--- src/rtl/counter_sched_if.sv ---
// Signal bundle between counter_sched, its two requesters and the shared 3-bit counter.
interface counter_sched_if;
  logic       req0;
  logic       req1;
  logic [2:0] len0;
  logic [2:0] len1;
  logic [2:0] cnt_in;
  logic       t_out;
  logic       gnt0;
  logic       gnt1;
  logic       done0;
  logic       done1;
  logic       busy;
  logic       err;

  modport master (
    output req0, req1, len0, len1, cnt_in,
    input  t_out, gnt0, gnt1, done0, done1, busy, err
  );

  modport slave (
    input  req0, req1, len0, len1, cnt_in,
    output t_out, gnt0, gnt1, done0, done1, busy, err
  );
endinterface

--- src/rtl/counter_sched.sv ---
// Two-requester scheduler owning the T input of a shared clear-less 3-bit toggle counter.
// Optional shadow-count checker is compiled in with `define CNT_SCHED_CHECK_EN.
module counter_sched #(
  parameter int FIRST_PRI = 0
) (
  input  logic           clk,
  input  logic           rst_n,
  counter_sched_if.slave bus
);
  typedef enum logic [1:0] {
    IDLE = 2'd0,
    RUN  = 2'd1,
    DONE = 2'd2
  } state_t;

  // Resetting last to the other requester makes FIRST_PRI win the first tie.
  localparam logic LAST_RST = (FIRST_PRI == 0) ? 1'b1 : 1'b0;

  state_t     state_r;
  logic [2:0] start_r;
  logic [2:0] len_r;
  logic       last_r;
  logic       t_out_r;
  logic       gnt0_r;
  logic       gnt1_r;
  logic       done0_r;
  logic       done1_r;
  logic       busy_r;

  logic       win_s;
  logic [2:0] win_len_s;
  logic       cur_req_s;
  logic [2:0] elapsed_s;
  logic       mismatch_s;

  // Arbitration, held-request lookup and modulo-8 progress since the start snapshot
  always_comb begin
    win_s = 1'b0;
    if (bus.req0 && bus.req1) begin
      win_s = ~last_r;
    end else if (bus.req1) begin
      win_s = 1'b1;
    end else begin
      win_s = 1'b0;
    end
    win_len_s = win_s ? bus.len1 : bus.len0;
    cur_req_s = last_r ? bus.req1 : bus.req0;
    elapsed_s = bus.cnt_in - start_r;
  end

`ifdef CNT_SCHED_CHECK_EN
  logic [2:0] exp_r;
  logic       err_r;

  // Counter disagrees with the shadow count while a grant is active
  always_comb begin
    mismatch_s = 1'b0;
    if (((state_r == RUN) || (state_r == DONE)) && (bus.cnt_in != exp_r)) begin
      mismatch_s = 1'b1;
    end else begin
      mismatch_s = 1'b0;
    end
  end

  // Shadow count follows the counter from the grant snapshot; error is sticky
  always_ff @(posedge clk or negedge rst_n) begin
    if (!rst_n) begin
      exp_r <= 3'd0;
      err_r <= 1'b0;
    end else begin
      if (state_r == IDLE) begin
        exp_r <= bus.cnt_in;
      end else if ((state_r == RUN) && t_out_r) begin
        exp_r <= exp_r + 3'd1;
      end else begin
        exp_r <= exp_r;
      end
      if (mismatch_s) begin
        err_r <= 1'b1;
      end else begin
        err_r <= err_r;
      end
    end
  end

  assign bus.err = err_r;
`else
  assign mismatch_s = 1'b0;
  assign bus.err    = 1'b0;
`endif

  // Scheduler FSM with registered grant, toggle and completion outputs
  always_ff @(posedge clk or negedge rst_n) begin
    if (!rst_n) begin
      state_r <= IDLE;
      start_r <= 3'd0;
      len_r   <= 3'd0;
      last_r  <= LAST_RST;
      t_out_r <= 1'b0;
      gnt0_r  <= 1'b0;
      gnt1_r  <= 1'b0;
      done0_r <= 1'b0;
      done1_r <= 1'b0;
      busy_r  <= 1'b0;
    end else begin
      case (state_r)
        IDLE: begin
          if (bus.req0 || bus.req1) begin
            start_r <= bus.cnt_in;
            len_r   <= win_len_s;
            last_r  <= win_s;
            gnt0_r  <= ~win_s;
            gnt1_r  <= win_s;
            busy_r  <= 1'b1;
            if (win_len_s == 3'd0) begin
              state_r <= DONE;
              t_out_r <= 1'b0;
              done0_r <= ~win_s;
              done1_r <= win_s;
            end else begin
              state_r <= RUN;
              t_out_r <= 1'b1;
              done0_r <= 1'b0;
              done1_r <= 1'b0;
            end
          end else begin
            state_r <= IDLE;
            t_out_r <= 1'b0;
            gnt0_r  <= 1'b0;
            gnt1_r  <= 1'b0;
            done0_r <= 1'b0;
            done1_r <= 1'b0;
            busy_r  <= 1'b0;
          end
        end
        RUN: begin
          if (mismatch_s || !cur_req_s) begin
            state_r <= IDLE;
            t_out_r <= 1'b0;
            gnt0_r  <= 1'b0;
            gnt1_r  <= 1'b0;
            done0_r <= 1'b0;
            done1_r <= 1'b0;
            busy_r  <= 1'b0;
          end else if (elapsed_s == (len_r - 3'd1)) begin
            // The final increment lands on this same edge, so DONE sees start + len.
            state_r <= DONE;
            t_out_r <= 1'b0;
            done0_r <= ~last_r;
            done1_r <= last_r;
          end else begin
            state_r <= RUN;
            t_out_r <= 1'b1;
            done0_r <= 1'b0;
            done1_r <= 1'b0;
          end
        end
        DONE: begin
          state_r <= IDLE;
          t_out_r <= 1'b0;
          gnt0_r  <= 1'b0;
          gnt1_r  <= 1'b0;
          done0_r <= 1'b0;
          done1_r <= 1'b0;
          busy_r  <= 1'b0;
        end
        default: begin
          state_r <= IDLE;
          t_out_r <= 1'b0;
          gnt0_r  <= 1'b0;
          gnt1_r  <= 1'b0;
          done0_r <= 1'b0;
          done1_r <= 1'b0;
          busy_r  <= 1'b0;
        end
      endcase
    end
  end

  assign bus.t_out = t_out_r;
  assign bus.gnt0  = gnt0_r;
  assign bus.gnt1  = gnt1_r;
  assign bus.done0 = done0_r;
  assign bus.done1 = done1_r;
  assign bus.busy  = busy_r;
endmodule
--- src/flat_wrapper.sv ---
// flat-port wrapper written by rule: the top's interface ports become plain ports
module counter_sched_flat 
#(
  parameter int FIRST_PRI = 0
)
  (clk, rst_n, bus_req0, bus_req1, bus_len0, bus_len1, bus_cnt_in, bus_t_out, bus_gnt0, bus_gnt1, bus_done0, bus_done1, bus_busy, bus_err);
  counter_sched_if bus_i ();
  input  logic clk;
  input  logic rst_n;
  input wire logic [$bits(bus_i.req0)-1:0] bus_req0;
  input wire logic [$bits(bus_i.req1)-1:0] bus_req1;
  input wire logic [$bits(bus_i.len0)-1:0] bus_len0;
  input wire logic [$bits(bus_i.len1)-1:0] bus_len1;
  input wire logic [$bits(bus_i.cnt_in)-1:0] bus_cnt_in;
  output wire logic [$bits(bus_i.t_out)-1:0] bus_t_out;
  output wire logic [$bits(bus_i.gnt0)-1:0] bus_gnt0;
  output wire logic [$bits(bus_i.gnt1)-1:0] bus_gnt1;
  output wire logic [$bits(bus_i.done0)-1:0] bus_done0;
  output wire logic [$bits(bus_i.done1)-1:0] bus_done1;
  output wire logic [$bits(bus_i.busy)-1:0] bus_busy;
  output wire logic [$bits(bus_i.err)-1:0] bus_err;
  assign bus_i.req0 = bus_req0;
  assign bus_i.req1 = bus_req1;
  assign bus_i.len0 = bus_len0;
  assign bus_i.len1 = bus_len1;
  assign bus_i.cnt_in = bus_cnt_in;
  assign bus_t_out = bus_i.t_out;
  assign bus_gnt0 = bus_i.gnt0;
  assign bus_gnt1 = bus_i.gnt1;
  assign bus_done0 = bus_i.done0;
  assign bus_done1 = bus_i.done1;
  assign bus_busy = bus_i.busy;
  assign bus_err = bus_i.err;
  counter_sched #(.FIRST_PRI(FIRST_PRI)) u_core (.clk(clk), .rst_n(rst_n), .bus(bus_i));
endmodule
--- config.mk ---
export PLATFORM = asap7
export DESIGN_NAME = counter_sched_flat
export DESIGN_NICKNAME = d
export VERILOG_FILES = /design/src/rtl/counter_sched_if.sv /design/src/rtl/counter_sched.sv /design/src/flat_wrapper.sv
export SDC_FILE = /design/constraint.sdc
export NUM_CORES = 1
export LEC_CHECK = 0
export ABC_CLOCK_PERIOD_IN_PS = 220
export BUFFER_PORTS_ARGS = -buffer_cell BUFx2_ASAP7_75t_R
export CAP_MARGIN = 15
export CORE_ASPECT_RATIO = 1.75
export CORE_MARGIN = 3
export CORE_UTILIZATION = 35
export CORNER = BC
export CTS_CLUSTER_DIAMETER = 25
export CTS_CLUSTER_SIZE = 28
export DETAILED_ROUTE_END_ITERATION = 8
export PLACE_DENSITY_LB_ADDON = 0.15
export SETUP_SLACK_MARGIN = 20.0
export SYNTH_ARGS = -nofsm -noshare
export SYNTH_HDL_FRONTEND = slang
export SYNTH_SLANG_ARGS = --single-unit
export TNS_END_PERCENT = 20
--- constraint.sdc ---
# times in ps, capacitances in fF
create_clock -name clk -period 220 [get_ports clk]
set_input_delay 22 -clock clk [delete_from_list [all_inputs] [get_ports clk]]
set_output_delay 22 -clock clk [all_outputs]
set_load 5 [all_outputs]
# Word-level counts from Yosys, hierarchy flattened
# Index checks and enable logic that the tools add are counted.
# op_classes
add_sub_neg	2
eq_ne	3
mux	31
bitwise	2
reduce_logical	5
# ops
cell	n
$mux W1	19
$pmux W1 S2	6
$mux W2	4
$pmux W2 S2	1
$eq A3 B3 Y1	1
$logic_not A3 Y1	1
$mux W3	1
$sub A3 B1 Y3 const B	1
$sub A3 B3 Y3	1
$eq A2 B1 Y1 const B	1
$logic_not A2 Y1	1
$ne A2 B2 Y1 const B	1
$not A1 Y1	2
$reduce_and A2 Y1	1
$logic_and A1 B1 Y1	1
$logic_or A1 B1 Y1	1
# totals
regBits	15
in_bits	13
output_inout_bits	7
elab_cells	53

# Depth between registers and ports, before layout
# Gate-level depths: netlist of the first run.
# depth
ltp_word	7
mapped_depth	7
mapped_depth_nobuf	7

# Worst setup path after synthesis of the first run
# No wires, ideal clock.
# synth_timing
path_type	register to register
from	register u_core.start_r[0]
to	register u_core.done0_r, in the netlist u_core.bus.done0
setup_ps	5.7
t_arrival_ps	212.8
t_required_ps	214.3
slack_ps	1.5
stages_incl_launch_ff	8
period_less_slack_ps	218.5
path_cell_list	DFFASRHQNx1 OR2x2 FAx1 XOR2x2 OR3x1 NOR2x1 OR3x2 AO32x1
# synth_between
elab_chain_cells	5
# synth_lines
element	line_no	text
start: declaration	counter_sched.sv:20	logic [2:0] start_r;
start signal: assignment	counter_sched.sv:109	start_r <= bus.cnt_in;
$sub A3 B3 Y3	counter_sched.sv:48	elapsed_s = bus.cnt_in - start_r;
$eq A3 B3 Y1	counter_sched.sv:145	end else if (elapsed_s == (len_r - 3'd1)) begin
$mux W1	counter_sched.sv:145	
$mux W1	counter_sched.sv:137	if (mismatch_s || !cur_req_s) begin
$pmux W1 S2	counter_sched.sv:106	case (state_r)
end signal: assignment	counter_sched.sv:118	done0_r <= ~win_s;
end signal: assignment	counter_sched.sv:149	done0_r <= ~last_r;
end: declaration	counter_sched.sv:26	logic done0_r;
# No other way between the ends.
# A chain may end at the register's enable or synchronous reset.

# Worst setup path in the final report of the first run
# layout_timing
from	register u_core.start_r[0]
to	register u_core.done1_r, in the netlist u_core.bus.done1
# layout_between
elab_chain_cells	5
# layout_lines
element	line_no	text
$sub A3 B3 Y3	counter_sched.sv:48	
$eq A3 B3 Y1	counter_sched.sv:145	
$mux W1	counter_sched.sv:145	
$mux W1	counter_sched.sv:137	
$pmux W1 S2	counter_sched.sv:106	
end signal: assignment	counter_sched.sv:119	done1_r <= win_s;
end signal: assignment	counter_sched.sv:150	done1_r <= last_r;
end: declaration	counter_sched.sv:27	logic done1_r;
# No other way between the ends.

==> results.py, run 1 <==
metrics = {
    "outcome": {
        "status": "finished clean",
    },
    "drt": {
        "ant_nets": 0,
        "drc": 0,
        "wire_per_inst_um": 1.49,
        "m4_length_um": 27,
        "drt_first_pass_iters": 4,
        "route.m3.wl_um": 134,
        "wl_m2_um": 71,
        "wl_um": 257,
        "drt_iter0_drc": 27,
        "vias": 836,
        "viasPerCell": 4.86,
    },
    "yosys": {
        "synth.avg_cell_area_um2": 0.142,
        "ys_ff_latch": 14,
        "synthArstFlopShare": 1.00,
        "synth_warnings": 1,
        "ys_types": 29,
        "ys.flop_type": "DFFASRHQNx1",
        "syn_area_um2": 11.8,
        "synthCells": 83,
        "ys_seq_area_frac": 0.449,
    },
    "worst_setup_path": {
        "cp_max_fo": 4,
        "crit_type": "reg -> reg",
        "endpoint": "u_core.bus.done1$_DFF_PN0_",
        "startpoint_type": "flip-flop",
        "reg2reg_depth": 8,
        "r2r-end": "u_core.bus.done1$_DFF_PN0_",
        "startpoint": "u_core.start_r[0]$_DFFE_PN0P_",
        "cp.required_ps": 248,
        "cp.arrival_ps": 242,
        "setup.worst_path.end_class": "flip-flop",
        "r2r-start": "u_core.start_r[0]$_DFFE_PN0P_",
        "reg2reg_slack_ps": 6,
    },
    "floorplanning": {
        "ioPinCount": 20,
        "core_area_um2": 31.5,
        "die_x_um": 10.4,
        "rows": 27,
        "die_height_um": 13.7,
        "dieArea_um2": 142,
        "start_util": 0.375,
    },
    "sta": {
        "max_freq_mhz": 4670,
        "rsz0062_at_grt": "yes",
        "hold_viol_final": 0,
        "finalCritPeriodShare": 0.974,
        "worst_pin_slew_ps": 48.0,
        "setup_tns_ps": 0,
        "fin_ws_ps": 5.76,
        "fin_crit_ps": 214,
        "slew_violations": 0,
        "setup_violations": 0,
        "slew_headroom": 0.850,
        "skew_ps": 1.96,
    },
    "min_path": {
        "hold_path_class": "in -> async",
    },
    "cts": {
        "clk_pin_slew_ps": 19,
        "cts_resized": 0,
        "cts.root.buffer_cell": "BUFx2",
        "cts_buffer_depth": 2,
        "htreeDepth": 1,
        "clk_latency_ps": 31,
        "cts.sinks": 14,
        "cts_tree": "done",
        "cts_buffers": 3,
    },
    "power": {
        "power_density_nw_per_um2": 37800,
        "pwr-share-comb": 0.561,
        "p_sw_frac": 0.411,
        "power.net_switching_mw": 0.244,
        "power_frac_seq": 0.322,
        "leakage_nw": 7.03,
        "internal-power_mw": 0.350,
        "ir_drop_v": 0.00917,
        "pwr-share-clk": 0.118,
        "total_power_mw": 0.593,
    },
    "global_route": {
        "grt-ovfl-total": 0,
        "grt_pass1_vias": 850,
        "grt_max_degree": 15,
        "grt_pass1_wl_um": 420,
        "grt_usage": 0.0228,
    },
    "final_layout": {
        "fin_util": 0.498,
        "mostFrequentLayoutCell": "BUFx2",
        "fin_area_um2": 15.7,
        "largestRegisters": "u_core.len_r (3), u_core.start_r (3), u_core.state_r (2)",
        "layout_common_cells": "BUFx2, INVx1, DFFASRHQNx1, TIEHIx1",
        "syn2layout_area_growth_pct": 32.7,
        "nets": 133,
        "drive_gt1_frac": 0.331,
        "diodes": 0,
    },
    "place": {
        "placed_area_um2": 15.1,
        "port_buffers": 18,
        "place_hpwl_um": 213,
        "gp_congestion": 0.485,
        "pre_cts_ws_ps": 0.326,
    },
    "run": {
        "cap_violations": 0,
    },
}
==> area by class of cell <==
cell class,count,area (um^2)
Multi-Input combinational cell,50,5.58
Tap cell,54,1.57
Inverter,14,0.612
Tie cell,15,0.656
Clock buffer,4,0.394
Fill cell,183,15.8
Timing Repair Buffer,21,1.56
Sequential cell,14,5.31
==> synth_stat cells, types with 2 or more instances <==
| cell type | instances | area share |
|---|---|---|
| AND2x2 | 2 | 0.015 |
| AND4x1 | 2 | 0.017 |
| AO21x1 | 4 | 0.030 |
| AO22x1 | 2 | 0.022 |
| AO32x1 | 3 | 0.030 |
| AOI21x1 | 3 | 0.030 |
| BUFx2 | 2 | 0.012 |
| DFFASRHQNx1 | 14 | 0.45 |
| INVx1 | 14 | 0.052 |
| NAND2x1 | 5 | 0.037 |
| NOR2x1 | 5 | 0.037 |
| OA211x2 | 3 | 0.030 |
| OA21x2 | 4 | 0.035 |
| OAI21x1 | 2 | 0.020 |
| OR2x2 | 2 | 0.015 |
| OR3x1 | 2 | 0.015 |
| XNOR2x1 | 2 | 0.030 |
==> worst min path at each step <==
stage / from / endpoint / slack [ps] / depth (start not counted)
finish: rst_n / u_core.bus.busy$_DFFE_PN0P_ / 4 / 2
global route: rst_n / u_core.start_r[2]$_DFFE_PN0P_ / 4 / 2
CTS: rst_n / u_core.bus.busy$_DFFE_PN0P_ / 4 / 2
detailed placement: rst_n / u_core.bus.busy$_DFFE_PN0P_ / 27 / 1
global placement: rst_n / u_core.bus.busy$_DFFE_PN0P_ / 27 / 1
floorplan: rst_n / u_core.last_r$_DFFE_PN1P_ / -4 / 0
==> logic make-up (layout without fill, tap and decap cells) <==
| family | Yosys count | after routing | share of synthesized area |
|---|---|---|---|
| xor+xnor | 5 | 5 | 0.0715 |
| fa+ha+maj | 1 | 1 | 0.0173 |
| other cells | 2 | 15 | 0.00740 |
| buf+inv | 17 | 39 | 0.0715 |
| compound gates | 22 | 22 | 0.207 |
| simple gates | 22 | 22 | 0.176 |
| flops | 14 | 14 | 0.449 |
==> stage by stage <==
step / hold slack [ps] / instances
after global placement: 27.3 / 166
final: 4.37 / 172
after global routing: 4.28 / 172
after CTS: 4.42 / 172
after detailed placement: 27.3 / 166
after floorplan: -3.79 / 96
==> timing repair <==
action,CTS,global route
hold buffers,1,0
cloned,0,0
pin swaps,5,5
setup endpoints to repair,4,4
hold endpoints to repair,14,0
setup buffers,1,0
==> power groups by stage <==
stage | sequential [mW] | clock, mW | combinational [mW]
after detailed placement | 0.195 | 0 | 0.326
after global routing | 0.194 | 0.0742 | 0.353
after floorplan | 0.191 | 0 | 0.276
after CTS | 0.192 | 0.0711 | 0.336
after global placement | 0.195 | 0 | 0.324
final | 0.191 | 0.0698 | 0.333
==> layer usage <==
| layer | up-vias | GRT usage | share of wire |
|---|---|---|---|
| M1 | 325 | - | - |
| M2 | 458 | 0.0376 | 0.28 |
| M3 | 37 | 0.0436 | 0.52 |
| M4 | 16 | 0.0150 | 0.11 |
| M5 | 0 | 0.0161 | 0.093 |
| M6 | 0 | 0 | 0 |
| M7 | - | 0 | 0 |
==> worst max-delay path, stage by stage (launching register included) <==
cell,delay [ps]
DFFASRHQNx1,44
OR2x2,20
FAx1,34
BUFx3,18
XOR2x2,23
OR3x1,13
NOR2x1,7
OR3x2,27
AO32x1,24
(Power assumes the default switching activity.)
==> run 2, diff against run 1 <==
--- a/config.mk
+++ b/config.mk
@@ -5,7 +5,7 @@
 export SDC_FILE = /design/constraint.sdc
 export NUM_CORES = 1
 export LEC_CHECK = 0
-export ABC_CLOCK_PERIOD_IN_PS = 220
+export ABC_CLOCK_PERIOD_IN_PS = 175
 export BUFFER_PORTS_ARGS = -buffer_cell BUFx2_ASAP7_75t_R
 export CAP_MARGIN = 15
 export CORE_ASPECT_RATIO = 1.75
@@ -17,6 +17,7 @@
 export DETAILED_ROUTE_END_ITERATION = 8
 export PLACE_DENSITY_LB_ADDON = 0.15
 export SETUP_SLACK_MARGIN = 20.0
+export SKIP_CTS_REPAIR_TIMING = 1
 export SYNTH_ARGS = -nofsm -noshare
 export SYNTH_HDL_FRONTEND = slang
 export SYNTH_SLANG_ARGS = --single-unit
==> constraint.sdc (replaced) <==
# times in ps, capacitances in fF
create_clock -name clk -period 175 [get_ports clk]
set_input_delay 17.5 -clock clk [delete_from_list [all_inputs] [get_ports clk]]
set_output_delay 17.5 -clock clk [all_outputs]
set_load 10 [all_outputs]
==> run 2 against run 1 <==
  * The run now ends with setup timing unresolved
  * Clock skew is 0.33 ps higher
  * Cell count up 5.2%
  * Combinational power rose by 61%
  * Worst hold slack got worse by 3.6 ps
  * Sequential power is 22% higher
  * Sequential share of layout area is 1.7 points lower
  * Wire length is 6.6% higher
  * Critical path depth unchanged
  * Non-clock buffer count increased by 9
==> results.py, run 2 (same netlist as run 1, synthesis figures left out) <==
metrics = {
    "sta": {
        "fin_hold_ws_ps": 0.809,
        "slew_violations": 0,
        "skew_ps": 2.29,
        "setup_tns_ps": -151,
        "finalCritPeriodShare": 1.23,
        "worst_pin_slew_ps": 48.4,
        "rsz0062_at_grt": "yes",
        "max_freq_mhz": 4640,
        "fin_crit_ps": 215,
        "slew_headroom": 0.849,
        "setup_violations": 4,
        "hold_viol_final": 0,
        "fin_ws_ps": -40.4,
    },
    "floorplanning": {
        "rows": 27,
        "start_util": 0.375,
        "dieArea_um2": 142,
        "die_height_um": 13.7,
        "die_x_um": 10.4,
        "ioPinCount": 20,
        "core_area_um2": 31.5,
    },
    "worst_setup_path": {
        "endpoint": "u_core.bus.done0$_DFF_PN0_",
        "startpoint": "u_core.start_r[0]$_DFFE_PN0P_",
        "cp_max_fo": 4,
        "cp.required_ps": 203,
        "reg2reg_depth": 8,
        "cp.buffers_inverters": 1,
        "cp.arrival_ps": 243,
        "cp_slowest_cell": "DFFASRHQNx1",
        "crit_cells": 8,
        "cp_cell_sequence": "OR2x2, FAx1, BUFx3, XOR2x2, OR3x1, NOR2x1, OR3x2, AO32x1",
        "path_delay_family": "simple AND/OR/NAND/NOR gates",
        "setup.worst_path.end_class": "flip-flop",
        "startpoint_type": "flip-flop",
        "r2r-start": "u_core.start_r[0]$_DFFE_PN0P_",
        "r2r-end": "u_core.bus.done0$_DFF_PN0_",
        "crit_type": "reg -> reg",
        "cpPeakStageDelay_ps": 44,
        "reg2reg_slack_ps": -40,
    },
    "cts": {
        "cts.sinks": 14,
        "cts.root.buffer_cell": "BUFx2",
        "cts_buffers": 3,
        "cts_buffer_depth": 2,
        "cts_tree": "done",
        "htreeDepth": 1,
        "clk_pin_slew_ps": 19,
        "clk_latency_ps": 31,
    },
    "final_layout": {
        "nets": 142,
        "fin_area_um2": 16.5,
        "layout_common_cells": "BUFx2, INVx1, DFFASRHQNx1, TIEHIx1, BUFx3",
        "mostFrequentLayoutCell": "BUFx2",
        "diodes": 0,
        "syn2layout_area_growth_pct": 39.6,
        "final_cell_count_no_fill": 181,
        "largestRegisters": "u_core.len_r (3), u_core.start_r (3), u_core.state_r (2)",
        "fin_util": 0.524,
        "n_fill_cell": 189,
        "drive_gt1_frac": 0.378,
    },
    "drt": {
        "drc": 0,
        "ant_nets": 0,
        "viasPerCell": 4.85,
        "vias": 877,
        "m4_length_um": 25,
        "wl_um": 274,
        "wl_m2_um": 79,
        "drt_iter0_drc": 12,
        "drt_first_pass_iters": 2,
        "wire_per_inst_um": 1.51,
        "route.m3.wl_um": 141,
    },
    "power": {
        "power_density_nw_per_um2": 51900,
        "ir_drop_v": 0.0123,
        "total_power_mw": 0.857,
        "leakage_nw": 7.64,
    },
    "global_route": {
        "grt_usage": 0.0241,
        "grt-ovfl-total": 0,
        "grt_max_degree": 15,
        "grt_pass1_wl_um": 424,
        "grt_pass1_vias": 883,
    },
    "outcome": {
        "violations": "setup timing",
        "status": "finished, violations left",
    },
    "place": {
        "port_buffers": 18,
        "placed_area_um2": 15.8,
        "gp_congestion": 0.499,
        "place_hpwl_um": 234,
        "pre_cts_ws_ps": -46.8,
        "dp.cells": 173,
    },
    "run": {
        "cap_violations": 0,
    },
    "min_path": {
        "hold_path_class": "in -> reg",
    },
}
==> run 2: cell count changes in the layout (fill, tap and decap cells not counted), sizes merged <==
cell / previous run / this run
BUF: 25 / 34
==> run 2: how the worst min path moves through the flow <==
stage | start | end | slack [ps] | cells after the start
floorplan | rst_n | u_core.last_r$_DFFE_PN1P_ | -8 | 0
global placement | rst_n | u_core.bus.busy$_DFFE_PN0P_ | 22 | 1
detailed placement | rst_n | u_core.bus.busy$_DFFE_PN0P_ | 23 | 1
CTS | rst_n | u_core.bus.busy$_DFFE_PN0P_ | -11 | 1
global route | bus_cnt_in[1] | u_core.start_r[1]$_DFFE_PN0P_ | 0.02 | 2
finish | bus_cnt_in[2] | u_core.start_r[2]$_DFFE_PN0P_ | 0.8 | 2
==> run 2: per-layer routing <==
| metal | track usage | part of all wire |
|---|---|---|
| M7 | 0 | 0 |
| M6 | 0 | 0 |
| M5 | 0.0180 | 0.099 |
| M3 | 0.0513 | 0.51 |
| M4 | 0.0142 | 0.091 |
| M2 | 0.0341 | 0.29 |
==> run 2: power breakdown <==
| part | total, mW | internal, mW | switching (mW) |
|---|---|---|---|
| clock network | 0.0891 | 0.0487 | 0.0404 |
| registers | 0.233 | 0.193 | 0.0397 |
| logic | 0.535 | 0.254 | 0.281 |
| total | 0.857 | 0.496 | 0.361 |
==> run 2: final cells by class <==
class                           count  area (um^2)  area share
Multi-Input combinational cell     50         5.58       0.338
Sequential cell                    14         5.31       0.322
Timing Repair Buffer               30         2.38       0.144
Tap cell                           54         1.57      0.0954
Tie cell                           15        0.656      0.0398
Inverter                           14        0.612      0.0371
Clock buffer                        4        0.394      0.0239
